**config.mk**
```make
export PLATFORM = asap7
export DESIGN_NAME = alarm_siren_scheduler
export DESIGN_NICKNAME = d
export VERILOG_FILES = /design/src/rtl/alarm_siren_scheduler.sv
export SDC_FILE = /design/constraint.sdc
export NUM_CORES = 1
export LEC_CHECK = 0
export BUFFER_PORTS_ARGS = -buffer_cell BUFx2_ASAP7_75t_R
export CAP_MARGIN = 20
export CORE_MARGIN = 0.5
export CORE_UTILIZATION = 35
export CORNER = WC
export DETAILED_ROUTE_END_ITERATION = 8
export GPL_TIMING_DRIVEN = 0
export PLACE_DENSITY_LB_ADDON = 0.08
export RECOVER_POWER = 25
export SYNTH_ARGS = -nofsm -noshare
export SYNTH_HDL_FRONTEND = slang
export SYNTH_SLANG_ARGS = --single-unit
export TNS_END_PERCENT = 20
```
**constraint.sdc**
```tcl
# times in ps, capacitances in fF
create_clock -name clk -period 969 [get_ports clk]
set_clock_uncertainty 5 [all_clocks]
set_input_delay 48.45 -clock clk [delete_from_list [all_inputs] [get_ports clk]]
set_output_delay 48.45 -clock clk [all_outputs]
set_load 2 [all_outputs]
```
**src/rtl/alarm_siren_scheduler.sv**
```systemverilog
// rtl/alarm_siren_scheduler.sv - shares one siren between fire, burglar and rain hazards
//
// Latches hazard events, serves the highest-priority pending one (fire > burglar > rain)
// with a repeating ON_CYCLES-high / OFF_CYCLES-low siren pattern until acknowledged.
// A higher-priority event preempts the current one; the preempted event stays pending.
//
// Optional feature macro: ALARM_TIMEOUT_EN - when defined, a served hazard that is not
// acknowledged within TIMEOUT_CYCLES cycles is auto-cleared and the sticky timeout flag set.
//
// Ports:
//   clk        in   system clock, rising edge
//   reset      in   synchronous active-high reset
//   fire       in   level fire flag
//   burglar    in   level burglar flag
//   rain       in   level rain flag
//   ack        in   user acknowledge (pulse or level)
//   siren      out  registered siren drive
//   active_src out  served hazard: 00 none, 01 rain, 10 burglar, 11 fire
//   pending    out  latched events {fire, burglar, rain}
//   busy       out  high while a hazard is being served
//   timeout    out  sticky auto-clear flag (constant 0 without ALARM_TIMEOUT_EN)

module alarm_siren_scheduler #(
    parameter int ON_CYCLES      = 4,
    parameter int OFF_CYCLES     = 2,
    parameter int CNT_W          = 8,
    parameter int TIMEOUT_CYCLES = 64
) (
    input  logic       clk,
    input  logic       reset,
    input  logic       fire,
    input  logic       burglar,
    input  logic       rain,
    input  logic       ack,
    output logic       siren,
    output logic [1:0] active_src,
    output logic [2:0] pending,
    output logic       busy,
    output logic       timeout
);

    localparam logic [1:0] S_IDLE = 2'd0;
    localparam logic [1:0] S_ON   = 2'd1;
    localparam logic [1:0] S_OFF  = 2'd2;

    localparam logic [CNT_W-1:0] ON_RELOAD  = CNT_W'(ON_CYCLES - 1);
    localparam logic [CNT_W-1:0] OFF_RELOAD = CNT_W'(OFF_CYCLES - 1);

    logic [1:0]       state_q, state_d;
    logic [CNT_W-1:0] cnt_q, cnt_d;
    logic [1:0]       src_q, src_d;
    logic [2:0]       pend_q, pend_d;
    logic             siren_q, siren_d;

    logic [1:0]       hp_src;
    logic             serving;
    logic             auto_ack;
    logic             ack_take;
    logic             preempt;
    logic [2:0]       clr_mask;

    always_comb begin
        if (pend_q[2])      hp_src = 2'd3;
        else if (pend_q[1]) hp_src = 2'd2;
        else if (pend_q[0]) hp_src = 2'd1;
        else                hp_src = 2'd0;
    end

    assign serving  = (state_q != S_IDLE);
    // Ack only means something while a hazard is served; in IDLE it is dropped.
    assign ack_take = serving && (ack || auto_ack);
    assign preempt  = serving && (hp_src > src_q);

    always_comb begin
        clr_mask = 3'b000;
        if (ack_take) begin
            case (src_q)
                2'd1:    clr_mask = 3'b001;
                2'd2:    clr_mask = 3'b010;
                2'd3:    clr_mask = 3'b100;
                default: clr_mask = 3'b000;
            endcase
        end
    end

    // OR-ing the live flags after the clear makes a still-high flag win over its ack.
    assign pend_d = (pend_q & ~clr_mask) | {fire, burglar, rain};

    always_comb begin
        state_d = state_q;
        cnt_d   = cnt_q;
        src_d   = src_q;
        case (state_q)
            S_IDLE: begin
                if (pend_q != 3'b000) begin
                    state_d = S_ON;
                    src_d   = hp_src;
                    cnt_d   = ON_RELOAD;
                end
            end
            S_ON, S_OFF: begin
                if (ack_take) begin
                    // Ack beats preemption; the higher source is granted from IDLE next.
                    state_d = S_IDLE;
                    src_d   = 2'd0;
                end else if (preempt) begin
                    state_d = S_ON;
                    src_d   = hp_src;
                    cnt_d   = ON_RELOAD;
                end else if (cnt_q == '0) begin
                    state_d = (state_q == S_ON) ? S_OFF : S_ON;
                    cnt_d   = (state_q == S_ON) ? OFF_RELOAD : ON_RELOAD;
                end else begin
                    cnt_d = cnt_q - 1'b1;
                end
            end
            default: begin
                state_d = S_IDLE;
                src_d   = 2'd0;
            end
        endcase
    end

    assign siren_d = (state_d == S_ON);

    always_ff @(posedge clk) begin
        if (reset) begin
            state_q <= S_IDLE;
            cnt_q   <= '0;
            src_q   <= 2'd0;
            pend_q  <= 3'b000;
            siren_q <= 1'b0;
        end else begin
            state_q <= state_d;
            cnt_q   <= cnt_d;
            src_q   <= src_d;
            pend_q  <= pend_d;
            siren_q <= siren_d;
        end
    end

`ifdef ALARM_TIMEOUT_EN
    localparam int TW = $clog2(TIMEOUT_CYCLES + 1);

    logic [TW-1:0] tmo_q, tmo_d;
    logic          timeout_q, timeout_d;

    // Counts served cycles since the last grant, preemption or ack.
    assign auto_ack  = serving && (tmo_q == TW'(TIMEOUT_CYCLES - 1));
    assign tmo_d     = (!serving || ack_take || preempt) ? '0 : tmo_q + 1'b1;
    assign timeout_d = timeout_q | auto_ack;

    always_ff @(posedge clk) begin
        if (reset) begin
            tmo_q     <= '0;
            timeout_q <= 1'b0;
        end else begin
            tmo_q     <= tmo_d;
            timeout_q <= timeout_d;
        end
    end

    assign timeout = timeout_q;
`else
    logic unused_timeout_cfg;

    assign auto_ack           = 1'b0;
    assign timeout            = 1'b0;
    assign unused_timeout_cfg = ^32'(TIMEOUT_CYCLES);
`endif

    assign siren      = siren_q;
    assign active_src = src_q;
    assign pending    = pend_q;
    assign busy       = serving;

endmodule

```
**asap7_excerpts/config.mk**
```make
# Some lines of asap7/config.mk
# The design's config.mk overrides what is set with ?=.
export DONT_USE_CELLS          = *x1p*_ASAP7* *xp*_ASAP7*
export DONT_USE_CELLS          += SDF* ICG*
export IO_PLACER_H             ?= M4
export IO_PLACER_V             ?= M5
export PLACE_DENSITY ?= 0.60
export MIN_ROUTING_LAYER       ?= M2
export MIN_CLK_ROUTING_LAYER   ?= M4
export MAX_ROUTING_LAYER       ?= M7
```
**asap7_excerpts/tech.lef**
```lef
# Some lines of asap7/lef/asap7_tech_1x_201209.lef
LAYER M2
  TYPE ROUTING ;
  DIRECTION HORIZONTAL ;
  WIDTH 0.018 ;
  PITCH 0.045 0.036 ;
END M2
LAYER M3
  TYPE ROUTING ;
  DIRECTION VERTICAL ;
  PITCH 0.036 ;
  WIDTH 0.018 ;
END M3
LAYER M4
  TYPE ROUTING ;
  DIRECTION HORIZONTAL ;
  PITCH 0.048 ;
  WIDTH 0.024 ;
END M4
LAYER M5
  TYPE ROUTING ;
  DIRECTION VERTICAL ;
  PITCH 0.048 ;
  WIDTH 0.024 ;
END M5
LAYER M6
  TYPE ROUTING ;
  DIRECTION HORIZONTAL ;
  PITCH 0.064 ;
  WIDTH 0.032 ;
END M6
LAYER M7
  TYPE ROUTING ;
  DIRECTION VERTICAL ;
  PITCH 0.064 ;
  WIDTH 0.032 ;
  TYPE ROUTING ;
  DIRECTION VERTICAL ;
END M7
# Some lines of asap7/lef/asap7sc7p5t_28_R_1x_220121a.lef
SITE asap7sc7p5t
  CLASS CORE ;
  SIZE 0.054 BY 0.270 ;
END asap7sc7p5t
```
**asap7_excerpts/setRC.tcl**
```tcl
# Some lines of asap7/setRC.tcl
# Resistance in kohm and capacitance in fF, per um of wire. Final timing uses extracted values instead.
set_layer_rc -layer M2 -resistance 4.62311E-02 -capacitance 1.84542E-01
set_layer_rc -layer M3 -resistance 3.63251E-02 -capacitance 1.53955E-01
set_layer_rc -layer M4 -resistance 2.03083E-02 -capacitance 1.89434E-01
set_layer_rc -layer M5 -resistance 1.93005E-02 -capacitance 1.71593E-01
set_layer_rc -layer M6 -resistance 1.18619E-02 -capacitance 1.76146E-01
set_layer_rc -layer M7 -resistance 1.25311E-02 -capacitance 1.47030E-01
set_wire_rc -signal -resistance 3.23151E-02 -capacitance 1.73323E-01
set_wire_rc -clock -resistance 5.13971E-02 -capacitance 1.44549E-01
```
**asap7_excerpts/cells.lib**
```liberty
/* Parts of the Liberty data used for synthesis and timing (excerpt, values as in the source).
   Cells: for some kinds of gate, the type with the most total area after synthesis of run 1. Some
   cells of the worst setup path after layout of run 1 are included. Some of that path's arcs have
   their delay table, with only the index points near the path's slews and loads. Where several
   tables fit an arc's edges, the slowest sets its delay; tables that set no delay on this path are
   left out. The other tables are samples, cut to their first index points. All files have the units
   and conditions of the first. Everything else is left out. */
/* asap7/lib/NLDM/asap7sc7p5t_AO_RVT_SS_nldm_211120.lib.gz */
library (asap7sc7p5t_AO_RVT_SS_nldm_211120) {
  delay_model : table_lookup;
  capacitive_load_unit (1,ff);
  leakage_power_unit : "1pW";
  time_unit : "1ps";
  voltage_unit : "1V";
  input_threshold_pct_fall : 50;
  input_threshold_pct_rise : 50;
  nom_temperature : 100;
  nom_voltage : 0.63;
  output_threshold_pct_fall : 50;
  output_threshold_pct_rise : 50;
  slew_lower_threshold_pct_fall : 10;
  slew_lower_threshold_pct_rise : 10;
  slew_upper_threshold_pct_fall : 90;
  slew_upper_threshold_pct_rise : 90;
  operating_conditions (PVT_0P63V_100C) {
    process : 1;
    temperature : 100;
    voltage : 0.63;
  }
  cell (AO21x1_ASAP7_75t_R) {
    area : 0.08748;
    leakage_power () {
      value : 1595.57;
    }
    pin (Y) {
      direction : output;
      function : "(A1 * A2) + (B)";
    }
    pin (A1) {
      direction : input;
      capacitance : 0.514506;
    }
    pin (A2) {
      direction : input;
      capacitance : 0.528252;
    }
    pin (B) {
      direction : input;
      capacitance : 0.529141;
    }
  }
}
/* asap7/lib/NLDM/asap7sc7p5t_INVBUF_RVT_SS_nldm_220122.lib.gz */
library (asap7sc7p5t_INVBUF_RVT_SS_nldm_211120) {
  lu_table_template (delay_template_7x7_x1) {
    variable_1 : input_net_transition;
    variable_2 : total_output_net_capacitance;
  }
  cell (BUFx2_ASAP7_75t_R) {
    area : 0.0729;
    pin (Y) {
      direction : output;
      function : "A";
      timing () {
        related_pin : "A";
        timing_sense : positive_unate;
        timing_type : combinational;
        cell_rise (delay_template_7x7_x1) {
          index_1 ("5, 10, 20");
          index_2 ("1.44, 2.88, 5.76");
          values ( \
            "24.4071, 29.7048, 39.3654", \
            "26.3042, 31.6256, 41.1868", \
            "29.897, 35.1704, 44.8399" \
          );
        }
      }
    }
    pin (A) {
      direction : input;
      capacitance : 0.5065;
    }
  }
  cell (INVx1_ASAP7_75t_R) {
    area : 0.04374;
    leakage_power () {
      value : 707.158;
    }
    pin (Y) {
      direction : output;
      function : "!A";
    }
    pin (A) {
      direction : input;
      capacitance : 0.578766;
    }
  }
}
/* asap7/lib/NLDM/asap7sc7p5t_OA_RVT_SS_nldm_211120.lib.gz */
library (asap7sc7p5t_OA_RVT_SS_nldm_211120) {
  lu_table_template (delay_template_7x7_x1) {
    variable_1 : input_net_transition;
    variable_2 : total_output_net_capacitance;
  }
  cell (OA21x2_ASAP7_75t_R) {
    area : 0.10206;
    pin (Y) {
      direction : output;
      function : "(A1 * B) + (A2 * B)";
      timing () {
        related_pin : "B";
        timing_sense : positive_unate;
        timing_type : combinational;
        when : "(A1 * !A2)";
        cell_fall (delay_template_7x7_x1) {
          index_1 ("10, 20, 40, 80");
          index_2 ("1.44, 2.88");
          values ( \
            "26.643, 31.1295", \
            "30.3804, 34.8714", \
            "37.3183, 41.8519", \
            "47.5286, 52.336" \
          );
        }
      }
    }
    pin (A1) {
      direction : input;
      capacitance : 0.513005;
    }
    pin (A2) {
      direction : input;
      capacitance : 0.542924;
    }
    pin (B) {
      direction : input;
      capacitance : 0.531608;
    }
  }
}
/* asap7/lib/NLDM/asap7sc7p5t_SEQ_RVT_SS_nldm_220123.lib */
library (asap7sc7p5t_SEQ_RVT_SS_nldm_220123) {
  lu_table_template (delay_template_7x7) {
    variable_1 : input_net_transition;
    variable_2 : total_output_net_capacitance;
  }
  power_lut_template (passive_power_template_7x1) {
    variable_1 : input_transition_time;
  }
  cell (DFFHQNx1_ASAP7_75t_R) {
    area : 0.2916;
    leakage_power () {
      value : 3148.24;
    }
    pin (QN) {
      direction : output;
      function : "IQN";
      timing () {
        related_pin : "CLK";
        timing_sense : non_unate;
        timing_type : rising_edge;
        cell_fall (delay_template_7x7) {
          index_1 ("40, 80, 160");
          index_2 ("2.88, 5.76");
          values ( \
            "102.591, 121.647", \
            "113.216, 132.27", \
            "128.135, 147.19" \
          );
        }
      }
    }
    pin (CLK) {
      direction : input;
      capacitance : 0.446638;
      internal_power () {
        when : "(!D * !QN)";
        fall_power (passive_power_template_7x1) {
          index_1 ("5, 10");
          values ( \
            "0.451302, 0.449199" \
          );
        }
      }
    }
    pin (D) {
      direction : input;
      capacitance : 0.524726;
    }
    ff (IQN,IQNN) {
      clocked_on : "CLK";
      next_state : "!D";
    }
  }
}
/* asap7/lib/NLDM/asap7sc7p5t_SIMPLE_RVT_SS_nldm_211120.lib.gz */
library (asap7sc7p5t_SIMPLE_RVT_SS_nldm_211120) {
  lu_table_template (delay_template_7x7_x1) {
    variable_1 : input_net_transition;
    variable_2 : total_output_net_capacitance;
  }
  cell (AND3x1_ASAP7_75t_R) {
    area : 0.08748;
    leakage_power () {
      value : 1507.8;
    }
    pin (Y) {
      direction : output;
      function : "(A * B * C)";
    }
    pin (A) {
      direction : input;
      capacitance : 0.548668;
    }
    pin (B) {
      direction : input;
      capacitance : 0.511133;
    }
    pin (C) {
      direction : input;
      capacitance : 0.510343;
    }
  }
  cell (NAND2x1_ASAP7_75t_R) {
    area : 0.08748;
    leakage_power () {
      value : 1019.9;
    }
    pin (Y) {
      direction : output;
      function : "(!A) + (!B)";
    }
    pin (A) {
      direction : input;
      capacitance : 0.924899;
    }
    pin (B) {
      direction : input;
      capacitance : 0.924444;
    }
  }
  cell (XOR2x2_ASAP7_75t_R) {
    area : 0.16038;
    pin (Y) {
      direction : output;
      function : "(A * !B) + (!A * B)";
      timing () {
        related_pin : "A";
        timing_sense : positive_unate;
        timing_type : combinational;
        when : "!B";
        cell_fall (delay_template_7x7_x1) {
          index_1 ("40, 80");
          index_2 ("1.44, 2.88");
          values ( \
            "50.4115, 55.9178", \
            "61.8452, 67.5368" \
          );
        }
      }
    }
    pin (A) {
      direction : input;
      capacitance : 0.847255;
    }
    pin (B) {
      direction : input;
      capacitance : 0.901156;
    }
  }
}
```
Cells and area after synthesis of run 1, for the excerpt's cell types
{"lib_cell": "DFFHQNx1", "n": 15, "area_um2": 4.374}
{"lib_cell": "AO21x1", "n": 13, "area_um2": 1.137}
{"lib_cell": "AND3x1", "n": 11, "area_um2": 0.962}
{"lib_cell": "NAND2x1", "n": 9, "area_um2": 0.787}
{"lib_cell": "INVx1", "n": 14, "area_um2": 0.612}
{"lib_cell": "OA21x2", "n": 5, "area_um2": 0.510}
{"lib_cell": "BUFx2", "n": 4, "area_um2": 0.292}
{"lib_cell": "XOR2x2", "n": 1, "area_um2": 0.160}
{"lib_cell": "types not in the excerpt (19)", "n": 50, "area_um2": 5.278}
{"lib_cell": "total", "n": 122, "area_um2": 14.113}

Worst setup path after layout of run 1, arc by arc
Loads are pin plus wire capacitance. Wire resistance can move a delay away from a plain table lookup.
{"block": "layout_path_start", "path_type": "register to register", "launch_clk_at_ps": 66.1}
{"lib_cell": "DFFHQNx1", "pins": "CLK->QN", "edge_in_out": "rise->fall", "wire_delay_in_ps": 0.0, "in_slew_ps": 46.3, "fanout": 7, "load_fF": 5.04, "cell_delay_ps": 118.3}
{"lib_cell": "XOR2x2", "pins": "A->Y", "edge_in_out": "fall->fall", "wire_delay_in_ps": 0.4, "in_slew_ps": 78.3, "fanout": 3, "load_fF": 2.00, "cell_delay_ps": 63.5}
{"lib_cell": "OA21x2", "pins": "B->Y", "edge_in_out": "fall->fall", "wire_delay_in_ps": 0.2, "in_slew_ps": 23.1, "fanout": 1, "load_fF": 0.54, "cell_delay_ps": 28.6}
{"lib_cell": "AO32x1", "pins": "A3->Y", "edge_in_out": "fall->fall", "wire_delay_in_ps": 0.0, "in_slew_ps": 14.8, "fanout": 1, "load_fF": 1.25, "cell_delay_ps": 51.0}
{"lib_cell": "BUFx6f", "pins": "A->Y", "edge_in_out": "fall->fall", "wire_delay_in_ps": 0.1, "in_slew_ps": 23.7, "fanout": 7, "load_fF": 5.46, "cell_delay_ps": 32.6}
{"lib_cell": "NAND2x1", "pins": "A->Y", "edge_in_out": "fall->rise", "wire_delay_in_ps": 0.7, "in_slew_ps": 17.6, "fanout": 1, "load_fF": 0.61, "cell_delay_ps": 18.7}
{"lib_cell": "OA211x2", "pins": "A2->Y", "edge_in_out": "rise->rise", "wire_delay_in_ps": 0.1, "in_slew_ps": 28.2, "fanout": 1, "load_fF": 0.61, "cell_delay_ps": 40.4}
{"lib_cell": "BUFx2", "pins": "A->Y", "edge_in_out": "rise->rise", "wire_delay_in_ps": 0.0, "in_slew_ps": 18.5, "fanout": 1, "load_fF": 0.56, "cell_delay_ps": 26.1}
{"block": "layout_capture", "arrival_time_ps": 446.9, "required_time_ps": 1011.3, "slack_ps": 564.4}

==> results of run 1 <==
-- per-stage QoR --
stage | hold WS [ps] | utilization [%] | instance area [µm²]
after CTS | 5.77 | 43.3 | 16.8
final | 6.74 | 43.2 | 16.8
after floorplan | 34.8 | - | 14.1
after detailed placement | 70.6 | 42.0 | 16.3
after global placement | 71.1 | 42.0 | 16.3
after global routing | 1.78 | 43.2 | 16.8
-- Yosys cell counts, drive strengths merged --
cell	number	area, µm²
INV	17	0.846
DFFHQN	15	4.37
AO21	14	1.24
AND3	11	0.962
AND4	10	1.11
NAND2	9	0.787
AND2	6	0.525
BUF	6	0.525
NOR2	6	0.525
AOI21	5	0.583
OA21	5	0.510
AO32	4	0.467
OA211	4	0.467
OR3	3	0.262
AO221	1	0.160
AO22	1	0.131
AO31	1	0.233
OAI21	1	0.117
OR2	1	0.0875
TIELO	1	0.0437
XOR2	1	0.160
-- timing repair --
action | 4_1_cts | 5_1_grt
resized for setup | 0 | 0
endpoints found under the hold margin | 1 | 0
hold buffers | 1 | 0
-- path summary, 6_finish.rpt --
path | cells after the start | endpoint | slack (ps) | from
worst min-delay path | 2 | pending[0] | 7 | rain
worst max-delay path | 7 | cnt_q[0] | 564 | state_q[1]
worst min register to register | 2 | cnt_q[7] | 92 | cnt_q[7]
worst max register to register | 7 | cnt_q[0] | 564 | state_q[1]
-- final cells by class --
type / count / area (µm²) / share of cell area [%]
tap: 46 / 1.34 / 7.98
timing repair buffer: 13 / 0.948 / 5.64
tie: 1 / 0.0437 / 0.260
clock buffer: 4 / 0.423 / 2.52
inverter: 17 / 0.846 / 5.03
buffer: 6 / 0.510 / 3.04
multi-input combinational: 83 / 8.33 / 49.5
sequential: 15 / 4.37 / 26.0
-- critical path, cell delays in order (launching register included) --
cell and delay, ps:
DFFHQNx1 118, XOR2x2 64, OA21x2 29, AO32x1 51, BUFx6f 33, NAND2x1 19, OA211x2 40, BUFx2 26
-- power breakdown --
| group | switching (mW) | internal, mW |
|---|---|---|
| sequential | 0.00280 | 0.0175 |
| combinational | 0.0147 | 0.0137 |
| clock | 0.00495 | 0.00586 |
-- cells by family after synthesis --
family | share of synthesized area (%)
AO/OA/AOI/OAI | 27.7
XOR/XNOR | 1.14
buffers and inverters | 9.71
flip-flops | 31.0
other | 0.310
AND/OR/NAND/NOR | 30.2
-- metal layers --
metal	wire length, µm	part of all wire, %	vias up
M1	-	-	460
M2	125	45	606
M3	125	45	54
M4	17	6.1	13
M5	10	3.6	0
M6	0	0	0
M7	0	0	-
-- sequential cells by signal, indices dropped and copies added, names as in the netlist --
signal and cells:
state_q 2, cnt_q 8, active_src 2, pending 3
==> flow_summary.ini, run 1 <==
[clock_network]
cts_buffer_depth = 2
cts_setup_buffers = 0
htree_levels = 1
cts_root_buf = BUFx2
numCtsBuffers = 3
cts_tree = built
clkTransAtPathRegs_ps = 46
cts.sinks = 15
clk-insertion-delay-late_ps = 66

[finish]
nNetsFinal = 146
diodes = 0
filler_cell_count = 226
syn2layout_area_growth_pct = 19.1
drive_gt1_share_pct = 37.4
final_common_cell = BUFx2
final_cells = 185
layout_common_cells = 21 x BUFx2, 15 x DFFHQNx1, 14 x INVx1

[yosys]
ys_seq_area_share_pct = 31.0
synth_warnings = 1
syn_area_um2 = 14.1
syn_avg_cell_area_um2 = 0.116
syn-num-nets = 128
synthDistinctLibCells = 27
synth_seq_cells = 15
netlist_instances = 122

[detailed_routing]
drc = 0
drt_iter0_markers = 17
ant_nets = 0
vias = 1133
wirelength_um = 278
drtPass1Iterations = 2
drt-wirelength-per-cell_um = 1.50
avgViaCountPerCell = 6.12

[global_routing]
grt_util_m3_pct = 13.4
grt_pass1_vias = 1051
grt_usage_pct = 7.24
grt.overflow.total = 0
grt_pass1_wl_um = 461
grt_use_m2_pct = 17.3
top_usage_layer = M2
grt_use_m4_pct = 1.63
grt_max_degree = 11

[min_path]
hold_class = in -> reg

[die]
die_height_um = 7.35
std_cell_rows = 23
die_area_um2 = 54.0
coreArea_um2 = 38.9
num_io_pins = 14
start_util_pct = 36.3
fp.dieW_um = 7.35

[critical_path]
cp-start-kind = flip-flop
end_kind = flip-flop
crit_type = reg -> reg
crit_fanout = 7
critPathArrivalTime_ps = 447
cp.required_ps = 1011

[place]
gp_congestion = 0.475
placed_cells = 180
portBuffers = 12
place_ws_ps = 571
dp_hpwl_um = 211

[timing]
period_share_pct = 41.7
finalSetupViolCount = 0
fin_ws_ps = 564
maxSlewHeadroom_pct = 70.0
tns_ps = 0
grt_setup_unrepaired = false
hold_viol = 0
tightest_slew_ps = 96.2
period_minus_slack_ps = 405
report.final.slew_viol_count = 0
fmax_mhz = 2470

[job]
maxCapViolations = 0

[pwr]
cellLeakagePower_nw = 199
ir_drop_v = 0.000841
finalPower_uw = 59.7
power_density_mw_per_mm2 = 3550

[run_status]
run_status = complete, no violations
(Power assumes the default switching activity.)
==> run 2: changes to the inputs <==
==> constraint.sdc (replaced) <==
# times in ps, capacitances in fF
create_clock -name clk -period 340 [get_ports clk]
set_clock_uncertainty 5 [all_clocks]
set_input_delay 17 -clock clk [delete_from_list [all_inputs] [get_ports clk]]
set_output_delay 17 -clock clk [all_outputs]
set_load 2 [all_outputs]
==> run 2 against run 1 <==
Against the previous run:
- the flow now finishes with violations (setup timing)
- setup slack got worse by 600 ps
- critical endpoint is now cnt_q[3]
- final area up 14%
- flip-flop and latch count unchanged
- first-iteration DRC count rose to 2.5 times the previous value
- hold slack worse by 2.2 ps
- critical path depth down 1
- die area is the same
- maximum frequency is 8.9% higher
==> flow_summary.ini, run 2 (synthesis gave the netlist of run 1 again) <==
[run_status]
run_status = complete, but fails checks
violations = setup timing

[clock_network]
cts.sinks = 15
htree_levels = 1
clkTransAtPathRegs_ps = 43
cts_tree = built
cts_buffer_depth = 2
numCtsBuffers = 3
cts_root_buf = BUFx2
clk-insertion-delay-late_ps = 64

[critical_path]
r2r_start = pending[1]
reg2reg_depth = 6
r2r-end = cnt_q[3]
crit_fanout = 7
cp.required_ps = 399
cp_top_family = compound AO/OA/AOI/OAI gates
crit_type = reg -> reg
reg2reg_slack_ps = -32
crit_chain = INVx4 -> OR3x1 -> AO32x1 -> BUFx6f -> OA211x2 -> AO21x2
worst-path-buf-inv = 2
critPathArrivalTime_ps = 430
crit_slowest_cell = DFFHQNx1
end_kind = flip-flop
slowest_delay_ps = 112
cp-start-kind = flip-flop

[place]
portBuffers = 12
gp_congestion = 0.475
dp_hpwl_um = 206
place_ws_ps = -55.5
post_dp_cell_area_um2 = 16.3

[detailed_routing]
wirelength_um = 314
drc = 0
ant_nets = 0
avgViaCountPerCell = 6.09
drtPass1Iterations = 2
drt-wirelength-per-cell_um = 1.47
vias = 1298
drt_iter0_markers = 43

[finish]
diodes = 0
nNetsFinal = 174
syn2layout_area_growth_pct = 36.2
final_common_cell = BUFx2
layout_common_cells = 42 x BUFx2, 15 x DFFHQNx1, 14 x INVx1
final_area_um2 = 19.2
largest_reg_flops = 8
drive_gt1_share_pct = 51.5
largest-register = cnt_q

[job]
maxCapViolations = 0

[pwr]
finalPower_uw = 177
seq_power_share_pct = 31.3
p_clk_share_pct = 12.8
intPower_uw = 109
power_density_mw_per_mm2 = 9220
p_sw_share_pct = 38.6
ir_drop_v = 0.00294
combPwrFrac_pct = 56.0
cellLeakagePower_nw = 239
p_sw_uw = 68.3

[min_path]
hold_path_depth = 3
hold_start = rain
hold_class = in -> reg
holdPathEnd = pending[0]

[global_routing]
grt_pass1_wl_um = 502
grt.overflow.total = 0
grt_max_degree = 11
grt_usage_pct = 7.71
grt_pass1_vias = 1170

[die]
fp.dieW_um = 7.35
die_area_um2 = 54.0
coreArea_um2 = 38.9
num_io_pins = 14
start_util_pct = 36.3
std_cell_rows = 23
die_height_um = 7.35

[timing]
tns_ps = -188
finalSetupViolCount = 11
hold_viol = 0
period_minus_slack_ps = 372
fin_ws_ps = -31.5
fmax_mhz = 2690
maxSlewHeadroom_pct = 72.4
fin_hold_ws_ps = 4.56
period_share_pct = 109
grt_setup_unrepaired = true
report.final.slew_viol_count = 0
tightest_slew_ps = 88.3
-- run 2: power by group through the flow --
stage / logic, mW / registers [mW] / clock network (mW)
after floorplan: 0.0689 / 0.0584 / 0
after global routing: 0.103 / 0.0557 / 0.0244
after detailed placement: 0.0809 / 0.0596 / 0
after CTS: 0.0965 / 0.0553 / 0.0233
final: 0.0992 / 0.0554 / 0.0226
after global placement: 0.0810 / 0.0596 / 0
-- run 2: layout make-up --
type | instances | area (µm²)
fillers | 208 | 19.7
multi-input cells | 84 | 8.73
inverters | 17 | 0.846
tie cells | 1 | 0.0437
plain buffers | 4 | 0.379
well taps | 46 | 1.34
clock buffers | 4 | 0.292
flip-flops and latches | 15 | 4.37
repair buffers | 42 | 3.21
-- run 2: repair_timing --
item                                   in CTS  in global routing
pin swaps                                   9                  4
setup buffers                              23                  1
resized for setup                           6                  3
setup endpoints to repair                  12                 12
cloned                                      1                  0
hold buffers                                6                  0
endpoints found under the hold margin       5                  0
-- run 2: worst max path at each step --
stage | startpoint | slack (ps) | cells past startpoint | endpoint
final | pending[1] | -32 | 6 | cnt_q[3]
after global routing | state_q[1] | -36 | 6 | cnt_q[4]
after CTS | state_q[0] | -28 | 6 | cnt_q[4]
after detailed placement | state_q[1] | -55 | 7 | cnt_q[0]
after global placement | state_q[1] | -57 | 7 | cnt_q[0]
after floorplan | state_q[1] | -36 | 7 | cnt_q[0]
-- run 2: worst reg2reg max path, stage delays in order (launching register included) --
cell	delay [ps]
DFFHQNx1	112
INVx4	22
OR3x1	56
AO32x1	51
BUFx6f	33
OA211x2	54
AO21x2	39
-- run 2: per-stage QoR --
stage,instances,utilization [%]
after CTS,212,49.0
after floorplan,122,-
final,213,49.4
after detailed placement,180,42.0
after global placement,180,42.0
after global routing,213,49.4
-- run 2: layer usage --
metal,vias to the layer above,GRT usage (%),wire length [µm]
M2,675,18.4,129
M4,11,1.63,27
M5,0,2.25,8
M3,93,15.2,149
M1,519,-,-
M6,0,0,0
M7,-,0,0
==> run 3: changes to the inputs <==
--- a/config.mk
+++ b/config.mk
@@ -17,4 +17,4 @@
 export SYNTH_ARGS = -nofsm -noshare
 export SYNTH_HDL_FRONTEND = slang
 export SYNTH_SLANG_ARGS = --single-unit
-export TNS_END_PERCENT = 20
+export TNS_END_PERCENT = 50
==> run 3 against run 2 <==
Against the previous run:
- global-route usage hardly changed
- sequential share of layout area is 0.64 points higher
- critical path depth stayed put
- critical path type unchanged
- via count is 3.1% lower
- register-to-register slack worse by 9 ps
- the run still ends with setup timing unresolved
- flip-flop and latch count stayed put
- hold slack worse by 0.68 ps
- maximum frequency is 2.4% lower
- count of clock-buffer cells in the layout stayed put
- non-clock buffer count is 9 lower
==> flow_summary.ini, run 3 (synthesis gave the netlist of run 1 again) <==
[global_routing]
grt_pass1_vias = 1181
grt_max_degree = 11
grt_usage_pct = 7.72
grt_pass1_wl_um = 504
grt.overflow.total = 0

[timing]
finalSetupViolCount = 11
fmax_mhz = 2630
report.final.slew_viol_count = 0
period_share_pct = 112
tightest_slew_ps = 89.0
fin_hold_ws_ps = 3.88
period_minus_slack_ps = 381
grt_setup_unrepaired = true
maxSlewHeadroom_pct = 72.2
fin_ws_ps = -40.5
hold_viol = 0

[clock_network]
cts_tree = built
cts.sinks = 15
numCtsBuffers = 3
cts_root_buf = BUFx2
htree_levels = 1
clkTransAtPathRegs_ps = 47
clk-insertion-delay-late_ps = 67
cts_buffer_depth = 2

[pwr]
cellLeakagePower_nw = 236
ir_drop_v = 0.00268
power_density_mw_per_mm2 = 9800

[run_status]
run_status = complete, but fails checks
violations = setup timing

[place]
gp_congestion = 0.474
placed_cells = 180
place_ws_ps = -57.0
dp_hpwl_um = 208
portBuffers = 12

[finish]
diodes = 0
final_common_cell = BUFx2
utilization_pct = 48.1
filler_cell_count = 209
nNetsFinal = 164
largest-register = cnt_q
multi_input_area_um2 = 8.66
layout_common_cells = 32 x BUFx2, 15 x DFFHQNx1, 13 x INVx1
syn2layout_area_growth_pct = 32.4
drive_gt1_share_pct = 49.0
largest_reg_flops = 8
area.sequential_um2 = 4.37
final_cells = 203

[min_path]
holdPathEnd = pending[2]
hold_class = in -> reg
hold_start = fire
hold_path_depth = 3

[detailed_routing]
drt-wirelength-per-cell_um = 1.50
avgViaCountPerCell = 6.20
drc = 0
wirelength_um = 305
drtPass1Iterations = 2
drt_iter0_markers = 30
ant_nets = 0
vias = 1258

[critical_path]
end_kind = flip-flop
r2r-end = cnt_q[4]
cp-start-kind = flip-flop
r2r_start = state_q[1]
critPathArrivalTime_ps = 427
slowest_delay_ps = 106
crit_chain = XOR2x2 -> OA21x2 -> AO32x1 -> BUFx6f -> AND4x2 -> AO221x2
crit_type = reg -> reg
reg2reg_slack_ps = -41
reg2reg_depth = 6
crit_fanout = 7
crit_slowest_cell = DFFHQNx1
crit_start = state_q[1]
cp.required_ps = 387

[die]
die_height_um = 7.35
fp.dieW_um = 7.35
coreArea_um2 = 38.9
num_io_pins = 14
std_cell_rows = 23
die_area_um2 = 54.0
start_util_pct = 36.3

[job]
maxCapViolations = 0
-- run 3: changes by cell type in the layout (fill, tap and decap cells not counted), sizes merged --
cell	before	now
BUF	50	41
AO31	2	1
-- run 3: layout make-up --
type                    count  area share (%)
inverters                  17            4.60
plain buffers               5            2.42
flip-flops and latches     15            23.4
repair buffers             32            13.6
clock buffers               4            2.26
well taps                  46            7.18
tie cells                   1           0.234
multi-input cells          83            46.3
-- run 3: critical path, delay by kind of cell, from the launching register on --
kind	cells	cell delay [ps]
AND/OR/NAND/NOR	1	49
XOR/XNOR	1	65
AO/OA/AOI/OAI	3	106
flip-flops	1	106
buffers and inverters	1	34
-- run 3: how the worst max path moves through the flow --
| stage | to | slack, ps |
|---|---|---|
| floorplan | cnt_q[0] | -36 |
| global placement | cnt_q[0] | -57 |
| detailed placement | cnt_q[0] | -57 |
| CTS | cnt_q[4] | -37 |
| global route | cnt_q[4] | -47 |
| finish | cnt_q[4] | -41 |
-- run 3: power breakdown --
part / switching, mW / total, mW / leakage [nW] / internal (mW)
sequential: 0.00634 / 0.0564 / 41.1 / 0.0500
clock: 0.0141 / 0.0308 / 7.07 / 0.0167
combinational: 0.0477 / 0.0960 / 188 / 0.0481
-- run 3: routing by layer --
| layer | routed length (µm) | vias up | global-route usage [%] |
|---|---|---|---|
| M7 | 0 | - | 0 |
| M6 | 0 | 0 | 0 |
| M5 | 7 | 0 | 2.25 |
| M4 | 25 | 11 | 1.71 |
| M3 | 154 | 79 | 15.8 |
| M2 | 117 | 672 | 17.6 |
| M1 | - | 496 | - |
-- run 3: stage by stage --
step                total power, mW  area [µm²]  setup TNS (ps)
finish                        0.183        18.7            -266
global route                  0.189        18.7            -349
CTS                           0.180        18.4            -233
global placement              0.143        16.4            -423
detailed placement            0.142        16.4            -426
floorplan                     0.129        14.2            -185
-- run 3: repair_timing --
item                                   4_1_cts  5_1_grt
setup endpoints to repair                   12       12
pin swaps                                    4        8
setup buffers                               11        1
endpoints found under the hold margin        5        2
gates resized for setup                     10        3
hold buffers                                 6        2
